`src/rtl/io_responder.sv`:
```
// CPU I/O responder: services STIN (read_in) from a 1-entry switch buffer and LOUT (write_out)
// into a registered LED word, stalling the core until each request can finish this cycle.
module io_responder #(
    parameter int WIDTH   = 8,
    parameter int TIMEOUT = 0
) (
    input  logic             clk,
    input  logic             reset,
    input  logic             read_in,
    input  logic             write_out,
    input  logic [WIDTH-1:0] wr_data,
    output logic [WIDTH-1:0] rd_data,
    output logic             stall,
    input  logic [WIDTH-1:0] in_data,
    input  logic             in_valid,
    output logic             in_ready,
    output logic [WIDTH-1:0] out_data,
    output logic             out_valid,
    input  logic             out_ready,
    output logic             timeout_err
);

    localparam int WC_W = (TIMEOUT > 0) ? $clog2(TIMEOUT + 1) : 1;

    logic             in_full;
    logic [WIDTH-1:0] in_buf;
    logic [WC_W-1:0]  wait_cnt;
    logic             timed_out;
    logic             stall_in;
    logic             stall_out;
    logic             rd_ok;

    // A STIN on an empty buffer is released once it has waited TIMEOUT cycles.
    assign timed_out = (TIMEOUT > 0) && (wait_cnt == WC_W'(TIMEOUT));
    assign stall_in  = read_in & ~in_full & ~timed_out;
    assign stall_out = write_out & out_valid & ~out_ready;
    assign stall     = stall_in | stall_out;
    assign rd_ok     = read_in & ~stall;
    assign rd_data   = (rd_ok & in_full) ? in_buf : '0;
    assign in_ready  = ~in_full | rd_ok;

    always_ff @(posedge clk) begin
        if (reset) begin
            in_full     <= 1'b0;
            in_buf      <= '0;
            out_data    <= '0;
            out_valid   <= 1'b0;
            timeout_err <= 1'b0;
            wait_cnt    <= '0;
        end else begin
            // A refill in the same cycle as a consume keeps the buffer full with the new word.
            if (in_valid & in_ready) begin
                in_buf  <= in_data;
                in_full <= 1'b1;
            end else if (rd_ok) begin
                in_full <= 1'b0;
            end

            if (rd_ok & ~in_full)
                timeout_err <= 1'b1;

            if (write_out & ~stall) begin
                out_data  <= wr_data;
                out_valid <= 1'b1;
            end else if (out_valid & out_ready) begin
                out_valid <= 1'b0;
            end

            if (~read_in | ~stall)
                wait_cnt <= '0;
            else if (stall_in && wait_cnt != '1)
                wait_cnt <= wait_cnt + 1'b1;
        end
    end

endmodule

```
`config.mk`:
```
export PLATFORM = ihp-sg13g2
export DESIGN_NAME = io_responder
export DESIGN_NICKNAME = d
export VERILOG_FILES = /design/src/rtl/io_responder.sv
export SDC_FILE = /design/constraint.sdc
export NUM_CORES = 1
export LEC_CHECK = 0
export BUFFER_PORTS_ARGS = -buffer_cell sg13g2_buf_2
export CAP_MARGIN = 0
export CORE_MARGIN = 20
export CORE_UTILIZATION = 44
export CTS_CLUSTER_SIZE = 4
export DETAILED_ROUTE_END_ITERATION = 16
export GPL_TIMING_DRIVEN = 1
export PLACE_DENSITY = 0.86
export SLEW_MARGIN = 5
export SYNTH_ARGS = -nofsm -noshare
export SYNTH_HDL_FRONTEND = slang
export SYNTH_SLANG_ARGS = --single-unit
```
`constraint.sdc`:
```
create_clock -name clk -period 0.9 [get_ports clk]
set_input_delay 0.18 -clock clk [delete_from_list [all_inputs] [get_ports clk]]
set_output_delay 0.18 -clock clk [all_outputs]
set_load 0.005 [all_outputs]
```
==> results of run 1 <==
through the flow:
stage | cell area (um^2) | std cells | hold WS (ns) | util (%) | total power [uW]
finish | 2370 | 169 | 0.182 | 62.3 | 1670
global route | 2370 | 169 | 0.183 | 62.3 | 1730
CTS | 2370 | 170 | 0.167 | 62.3 | 1670
detailed placement | 2280 | 159 | 0.375 | 60.0 | 1390
global placement | 2280 | 159 | 0.369 | 60.0 | 1380
floorplan | 1900 | 117 | 0.296 | - | 1300
worst paths after layout:
path,slack (ns),end,depth (start not counted)
setup / recovery,-0.1,rd_data[7],4
hold / removal,0.18,in_full,3
setup reg to reg,-0.09,in_buf[7],5
hold reg to reg,0.39,out_data[3],2
state kept, by name, indices dropped and copies added, names as in the netlist:
| signal | flops |
|---|---|
| out_data | 8 |
| in_full | 1 |
| in_buf | 8 |
| out_valid | 1 |
worst max-delay path, delay by kind of cell, from the launching register on:
family	cells	cell delay, ns
buffers and inverters	1	0.08
flip-flops	1	0.20
AND/OR/NAND/NOR	3	0.35
layout make-up:
| cell class | instances | area share (%) |
|---|---|---|
| clock inverter | 2 | 0.460 |
| clock buffer | 5 | 1.92 |
| tie | 19 | 5.82 |
| timing repair buffer | 53 | 20.3 |
| sequential | 18 | 37.4 |
| inverter | 3 | 0.690 |
| multi-input combinational | 69 | 33.4 |
layer usage:
layer / global-route usage [%] / vias up / share of wire (%)
Metal5: 0 / - / 0
Metal4: 0 / 0 / 0.51
Metal3: 6.76 / 8 / 35
Metal2: 15.5 / 333 / 64
Metal1: - / 450 / -
power groups by stage:
stage | Clock, uW | Combinational [uW] | Sequential [uW]
after floorplan | 0 | 134 | 1170
after global placement | 0 | 208 | 1170
after detailed placement | 0 | 216 | 1170
after CTS | 300 | 221 | 1150
after global routing | 330 | 244 | 1150
final | 291 | 223 | 1150
synthesized netlist by cell type (all sizes together):
cell type / count
dfrbpq: 18
nand2: 1
nand2b: 2
buf: 8
a21oi: 2
tiehi: 1
inv: 3
nand3b: 1
nor2b: 33
nor2: 1
mux2: 16
and3: 2
and2: 9
tielo: 1
a221oi: 1
a21o: 1
timing repair:
item	CTS	global route
setup buffers	4	0
resized for setup	2	2
setup endpoints to repair	10	26
pin swaps	10	5
kinds of logic (layout without fill, tap and decap cells):
| family | Yosys count | after routing | synth area share, % |
|---|---|---|---|
| compound gates | 4 | 4 | 2.56 |
| simple gates | 49 | 49 | 25.5 |
| other cells | 2 | 19 | 0.818 |
| flops | 18 | 18 | 49.7 |
| buf+inv | 11 | 63 | 5.11 |
| mux | 16 | 16 | 16.4 |
==> metrics.cfg, run 1 <==
[setup_path]
crit_fanout=8
setup.worst_path.start=out_valid
worstSetupPathType=flop to primary output
slowest_delay_ns=0.20
path_cells=nand3b_1 -> and3_2 -> and2_1 -> buf_2
required_ns=0.72
cp_data_arrival_time_ns=0.82
start_kind=flop
slowest_stage=dfrbpq_2
rr_startpoint=out_valid
critPathCaptureType=primary output

[pwr]
p_per_area_nw_per_um2=704
comb_power_share_pct=13.4
switching_share_pct=16.5
p_int_uw=1390
p_seq_share_pct=69.2
p_leak_uw=0.103
peakVddDrop_v=0.00843
p_switching_uw=275
pwr-share-clk_pct=17.4

[place]
place_hpwl_um=3060
io_buffers=40
place_ws_ns=-0.0579
gp_congestion=0.562

[final_layout]
final_cell_mix=buf_2 (45), nor2b_1 (32), tiehi (18)
diodes=0
layout.nets=191
fillers=210
drive_gt1_share_pct=30.2
area_delta_synth_final_pct=33.4
ff_latch_area_um2=885
multi_input_area_um2=791
mostFrequentLayoutCell=buf_2

[drt]
wl_metal2_um=2380
vias=791
drc=0
wire_per_inst_um=22.0
drt_iter0_drc=66
metal4_length_um=19
wirelength_um=3720
antenna_left=0
wl_metal3_um=1310
first_pass_iters=4
routed_via_density=4.68

[floorplanning]
die_y_um=104
die-area_um2=10700
num_io_pins=42
nWellTaps=0
coreArea_um2=3800
die_width_um=104
row_count=16
start_util_pct=46.7

[timing]
layout_worst_path_cycle_share_pct=111
fmax_ghz=1.00
finalSetupTns_ns=-1.43
hold_viol=0
tightest_slew_ns=0.150
setup_violations=18
finClkSkew_ns=0.00744
drv_slew=0
rsz0062_at_grt=true
fin_ws_ns=-0.0963
drv_fanout=0
min_period_ns=0.996
slew_headroom_pct=94.0

[synthesis]
ys_ff_latch=18
synth.avg_cell_area_um2=17.7
synth_top_cell_by_area=dfrbpq_1
syn-cell-area_um2=1770
yosys_warnings=1
ys_top_cells_by_area=dfrbpq_1 (50%), nor2b_1 (17%), mux2_1 (16%)
synthCells=100
yosysSeqAreaShare_pct=49.7
synth.top_cell.area_share_pct=49.7
ys_types=18

[worst_hold_path]
worstHoldStart=in_valid
hold_class=input pin to flop

[clocking]
ctsHoldBuffers=0
clock_path_buffers=2
clock-root-buffer=buf_2
cts_buffers=5
cts_tree=done
clk_pin_slew_ns=0.06
cts_sinks=18
h-tree-depth=2
clk_latency_ns=0.19

[outcome]
failed_checks=setup timing
status=finished with violations

[grt]
antenna_found_initial=0
grt_max_degree=9
gr-total-overflow=0
grt_pass1_wl_um=5930
track_usage_pct=5.26
grt_pass1_vias=873

[job]
drv_cap=0

No activity file was read; power rests on OpenSTA's default activity.
==> run 2: changes to the inputs <==
- RECOVER_POWER: default -> 50
- SLEW_MARGIN: 5 -> 40
==> run 2 against run 1 <==
Effect of this change:
- the flow still finishes with violations (setup timing)
- utilization shrank 0.38 points
- sequential power is essentially flat
- worst setup slack gained 0.00063 ns
- sequential share of layout area grew 0.23 points
- largest power group unchanged
- register-to-register slack is essentially flat
- clock skew is essentially flat
- first-iteration DRC count shrank 11%
- critical path depth is the same
- critical endpoint unchanged
- via count shrank 0.38%
==> metrics.cfg, run 2 (synthesis gave the netlist of run 1 again) <==
[outcome]
status=finished with violations
failed_checks=setup timing

[clocking]
cts_buffers=5  ; unchanged
clock-root-buffer=buf_2
h-tree-depth=2  ; unchanged
clk_latency_ns=0.19  ; about the same
cts_tree=done
ctsHoldBuffers=0  ; unchanged
clk_pin_slew_ns=0.06  ; about the same
clock_path_buffers=2  ; unchanged
cts_sinks=18  ; unchanged

[pwr]
p_per_area_nw_per_um2=706  ; +0.29%
peakVddDrop_v=0.00843  ; about the same
p_leak_uw=0.102  ; -0.27%

[setup_path]
crit_fanout=8  ; unchanged
path_cells=nand3b_1 -> and3_2 -> and2_1 -> buf_2
critPathCaptureType=primary output
slowest_delay_ns=0.20  ; about the same
rr_worst_depth=5  ; unchanged
cp_data_arrival_time_ns=0.82  ; about the same
rrSetupSlack_ns=-0.09  ; about the same
required_ns=0.72  ; about the same
worstSetupPathType=flop to primary output
start_kind=flop
worstReg2RegEnd=in_buf[7]
slowest_stage=dfrbpq_2
rr_startpoint=out_valid

[place]
post-place-cells=159  ; unchanged
placed_area_um2=2280  ; unchanged
io_buffers=40  ; unchanged
place_hpwl_um=3060  ; unchanged
gp_congestion=0.562  ; unchanged
place_ws_ns=-0.0579  ; unchanged

[floorplanning]
die_y_um=104  ; unchanged
start_util_pct=46.7  ; unchanged
row_count=16  ; unchanged
coreArea_um2=3800  ; unchanged
die_width_um=104  ; unchanged
num_io_pins=42  ; unchanged
nWellTaps=0  ; unchanged
die-area_um2=10700  ; unchanged

[final_layout]
diodes=0  ; unchanged
top_regs=in_buf (8), out_data (8)
final_cell_mix=buf_2 (37), nor2b_1 (32), buf_1 (19)
area_delta_synth_final_pct=32.6
layout.nets=191  ; unchanged
mostFrequentLayoutCell=buf_2
final_area_um2=2350  ; -0.61%
fillers=211  ; +0.48%
ff_latch_area_um2=885  ; unchanged
multi_input_area_um2=791  ; unchanged
fin_cells=169  ; unchanged
drive_gt1_share_pct=25.4  ; -4.7 points

[timing]
min_period_ns=0.996  ; -0.000628 ns
drv_slew=0  ; unchanged
rsz0062_at_grt=true
slew_headroom_pct=94.0  ; unchanged
tightest_slew_ns=0.150  ; unchanged
setup_violations=18  ; unchanged
fin_ws_ns=-0.0957  ; +0.000628 ns
hold_viol=0  ; unchanged
drv_fanout=0  ; unchanged
fmax_ghz=1.00  ; about the same
layout_worst_path_cycle_share_pct=111  ; about the same
finClkSkew_ns=0.00758  ; +0.000134 ns

[drt]
first_pass_iters=4  ; unchanged
routed_via_density=4.66  ; -0.38%
antenna_left=0  ; unchanged
wirelength_um=3710  ; -0.22%
wire_per_inst_um=21.9  ; -0.22%
drt_iter0_drc=59  ; -11%
vias=788  ; -0.38%
drc=0  ; unchanged

[grt]
track_usage_pct=5.26  ; unchanged
antenna_found_initial=0  ; unchanged
gr-total-overflow=0  ; unchanged
grt_max_degree=9  ; unchanged
grt_pass1_wl_um=5930  ; unchanged
grt_pass1_vias=873  ; unchanged

[worst_hold_path]
hold_class=input pin to flop
worstHoldStart=in_valid
holdPathEnd=in_full
whs_path_depth=3  ; unchanged

[job]
drv_cap=0  ; unchanged

## run 2: cell count changes in the layout (fill, tap and decap cells not counted)
cell	change
buf_1	+8
buf_2	-8
## run 2: area by class of cell
type,count,area share [%]
clock buffer,5,1.93
clock inverter,2,0.463
inverter,3,0.694
multi-input combinational,69,33.6
sequential,18,37.6
tie,19,5.86
timing repair buffer,53,19.8
## run 2: worst max path at each step
stage	from	endpoint	depth (start not counted)
after global placement	write_out	in_buf[2]	5
after global routing	out_valid	rd_data[5]	4
after CTS	out_valid	rd_data[5]	4
final	out_valid	rd_data[7]	4
after floorplan	out_valid	in_buf[0]	4
after detailed placement	out_ready	rd_data[5]	5
## run 2: metrics by stage
| step | hold slack, ns | utilization [%] | power (uW) | TNS [ns] |
|---|---|---|---|---|
| 5_1_grt | 0.183 | 61.9 | 1720 | -2.41 |
| 3_3_place_gp | 0.369 | 60.0 | 1380 | -0.208 |
| 6_report | 0.183 | 61.9 | 1660 | -1.43 |
| 3_5_place_dp | 0.375 | 60.0 | 1390 | -0.601 |
| 2_1_floorplan | 0.296 | - | 1300 | 0 |
| 4_1_cts | 0.167 | 62.3 | 1670 | -1.50 |
## run 2: repair_timing
action,CTS,global route
gates resized for setup,2,2
endpoints found under the hold margin,0,0
endpoints found under the setup margin,10,26
setup buffers,4,0
pin swaps,10,5
## run 2: routing by layer
| metal | part of all wire (%) | vias up | routed length, um | track usage (%) |
|---|---|---|---|---|
| Metal1 | - | 449 | - | - |
| Metal3 | 35 | 13 | 1310 | 6.76 |
| Metal2 | 64 | 326 | 2360 | 15.5 |
| Metal5 | 0 | - | 0 | 0 |
| Metal4 | 1.1 | 0 | 42 | 0 |
## run 2: where the power goes
part           total (uW)  switching, uW  internal [uW]
Clock                 290            173            117
Combinational         219           85.5            133
Sequential           1150           15.1           1140
Total                1660            274           1390
## run 2: worst max-delay path, delay by kind of cell, from the launching register on
family        cells  cell delay (ns)
flops             1             0.20
simple gates      3             0.35
buf+inv           1             0.08
==> run 3: changes to the inputs <==
==> constraint.sdc (replaced) <==
create_clock -name clk -period 0.9 [get_ports clk]
set_input_delay 0.135 -clock clk [delete_from_list [all_inputs] [get_ports clk]]
set_output_delay 0.135 -clock clk [all_outputs]
set_load 0.005 [all_outputs]
==> run 3 against run 2 <==
Effect of this change:
- the flow still finishes with violations (setup timing)
- cell count grew 1.8%
- hold slack lost 0.048 ns
- design area grew 1.1%
- register-to-register slack is essentially flat
- critical path type is now flop to flop
- largest cell class unchanged
- largest power group unchanged
==> metrics.cfg, run 3 (synthesis gave the netlist of run 1 again) <==
[outcome]
status=finished with violations
failed_checks=setup timing

[timing]
fmax_ghz=1.02  ; +1.9%
setup_violations=26  ; +8
drv_slew=0  ; unchanged
rsz0062_at_grt=true
min_period_ns=0.977  ; -0.0189 ns
layout_worst_path_cycle_share_pct=109  ; -2.1 points
tightest_slew_ns=0.146  ; -0.00368 ns
finClkSkew_ns=0.00782  ; +0.000240 ns
drv_fanout=0  ; unchanged
fin_ws_ns=-0.0768  ; +0.0189 ns
slew_headroom_pct=94.2  ; +0.15 points
hold_viol=0  ; unchanged

[drt]
wl_metal3_um=1330  ; +1.5%
antenna_left=0  ; unchanged
wirelength_um=3780  ; +1.9%
drt_iter0_drc=51  ; -14%
vias=779  ; -1.1%
routed_via_density=4.53  ; -2.9%
metal4_length_um=86  ; +100%
wl_metal2_um=2370  ; +0.34%
wire_per_inst_um=22.0  ; +0.16%
drc=0  ; unchanged
first_pass_iters=2  ; -2

[clocking]
clock_path_buffers=2  ; unchanged
cts_sinks=18  ; unchanged
clock-root-buffer=buf_2
h-tree-depth=2  ; unchanged
ctsHoldBuffers=0  ; unchanged
clk_pin_slew_ns=0.06  ; about the same
clk_latency_ns=0.19  ; about the same
cts_buffers=5  ; unchanged
cts_tree=done

[final_layout]
drive_gt1_share_pct=26.2  ; +0.72 points
top_regs=in_buf (8), out_data (8)
area_delta_synth_final_pct=34.0
diodes=0  ; unchanged
layout.nets=194  ; +1.6%
final_cell_mix=buf_2 (40), nor2b_1 (32), buf_1 (19)
mostFrequentLayoutCell=buf_2
final_area_um2=2380  ; +1.1%

[setup_path]
rr_worst_depth=7  ; +2
critPathCaptureType=flop
slowest_stage=dfrbpq_2
path_buf_inv=4  ; +3
critPathTopFamily=buffers and inverters
slowest_delay_ns=0.20  ; about the same
cp_data_arrival_time_ns=1.05  ; +0.23 ns
required_ns=0.97  ; +0.25 ns
worstSetupPathType=flop to flop
worstReg2RegEnd=out_data[4]
path_cells=buf_1 -> buf_1 -> buf_1 -> nand2b_1 -> and3_1 -> buf_8 -> mux2_1
rr_startpoint=out_valid
rrSetupSlack_ns=-0.08  ; about the same
critPathMostFrequentCell=buf_1
start_kind=flop
crit_fanout=8  ; unchanged

[place]
place_hpwl_um=3080  ; +0.76%
io_buffers=40  ; unchanged
gp_congestion=0.562  ; about the same
placed_area_um2=2270  ; -0.56%

[grt]
grt_pass1_vias=885  ; +1.4%
gr-total-overflow=0  ; unchanged
antenna_found_initial=0  ; unchanged
grt_pass1_wl_um=5870  ; -0.96%
grt_max_degree=9  ; unchanged
track_usage_pct=5.40  ; +0.14 points

[floorplanning]
coreArea_um2=3800  ; unchanged
die-area_um2=10700  ; unchanged
num_io_pins=42  ; unchanged
start_util_pct=46.7  ; unchanged
die_width_um=104  ; unchanged
die_y_um=104  ; unchanged
nWellTaps=0  ; unchanged
row_count=16  ; unchanged

[pwr]
power.total_uw=1670  ; +0.41%
p_per_area_nw_per_um2=702  ; -0.66%
p_leak_uw=0.103  ; +0.51%
peakVddDrop_v=0.00350  ; -58%

[worst_hold_path]
hold_class=input pin to flop
whs_path_depth=3  ; unchanged
worstHoldStart=in_valid
holdPathEnd=in_full

[job]
drv_cap=0  ; unchanged

run 3: cell count changes in the layout (fill, tap and decap cells not counted):
cell | previous run | this run
dfrbpq_2 | 2 | 1
buf_2 | 37 | 40
dfrbpq_1 | 16 | 17
run 3: per-stage QoR:
step	TNS [ns]	utilization (%)	setup WS (ns)	std cells	hold slack, ns
floorplan	0	-	0.0826	117	0.251
global placement	0	59.7	0.0202	158	0.323
detailed placement	-0.198	59.7	-0.0306	158	0.339
CTS	-1.33	62.8	-0.0878	172	0.124
global route	-2.93	62.5	-0.155	172	0.124
finish	-1.54	62.5	-0.0768	172	0.135
run 3: repair_timing:
action                                  CTS  global route
pin swaps                                 8             2
endpoints found under the setup margin   17            26
setup buffers                             7             0
gates resized for setup                   4             0
run 3: cell type report:
type	instances	area, um^2
Fill cell	195	1420
Sequential cell	18	884
Multi-Input combinational cell	69	791
Timing Repair Buffer	56	494
Tie cell	19	138
Clock buffer	5	45.4
Inverter	3	16.3
Clock inverter	2	10.9
run 3: worst reg2reg max path: cells and delay by family (launching register included):
kind / cells / stage delay [ns]
multiplexers: 1 / 0.17
buffers and inverters: 4 / 0.32
AND/OR/NAND/NOR: 2 / 0.16
flip-flops: 1 / 0.20
run 3: metal layers:
layer | part of all wire (%) | GRT usage [%]
Metal3 | 35 | 6.96
Metal5 | 0 | 0
Metal2 | 63 | 15.8
Metal4 | 2.3 | 0.137
run 3: where the power goes:
part / total (uW) / internal (uW) / switching [uW]
sequential: 1150 / 1140 / 14.9
combinational: 223 / 137 / 86.7
clock: 294 / 117 / 177
run 3: worst max-delay path by stage:
stage / start / end / slack, ns / depth (start not counted)
global placement: write_out / in_buf[2] / 0.02 / 5
detailed placement: write_out / in_buf[5] / -0.03 / 5
global route: out_valid / rd_data[5] / -0.16 / 4
floorplan: out_valid / in_buf[0] / 0.08 / 4
CTS: out_valid / rd_data[5] / -0.09 / 4
finish: out_valid / out_data[4] / -0.08 / 7
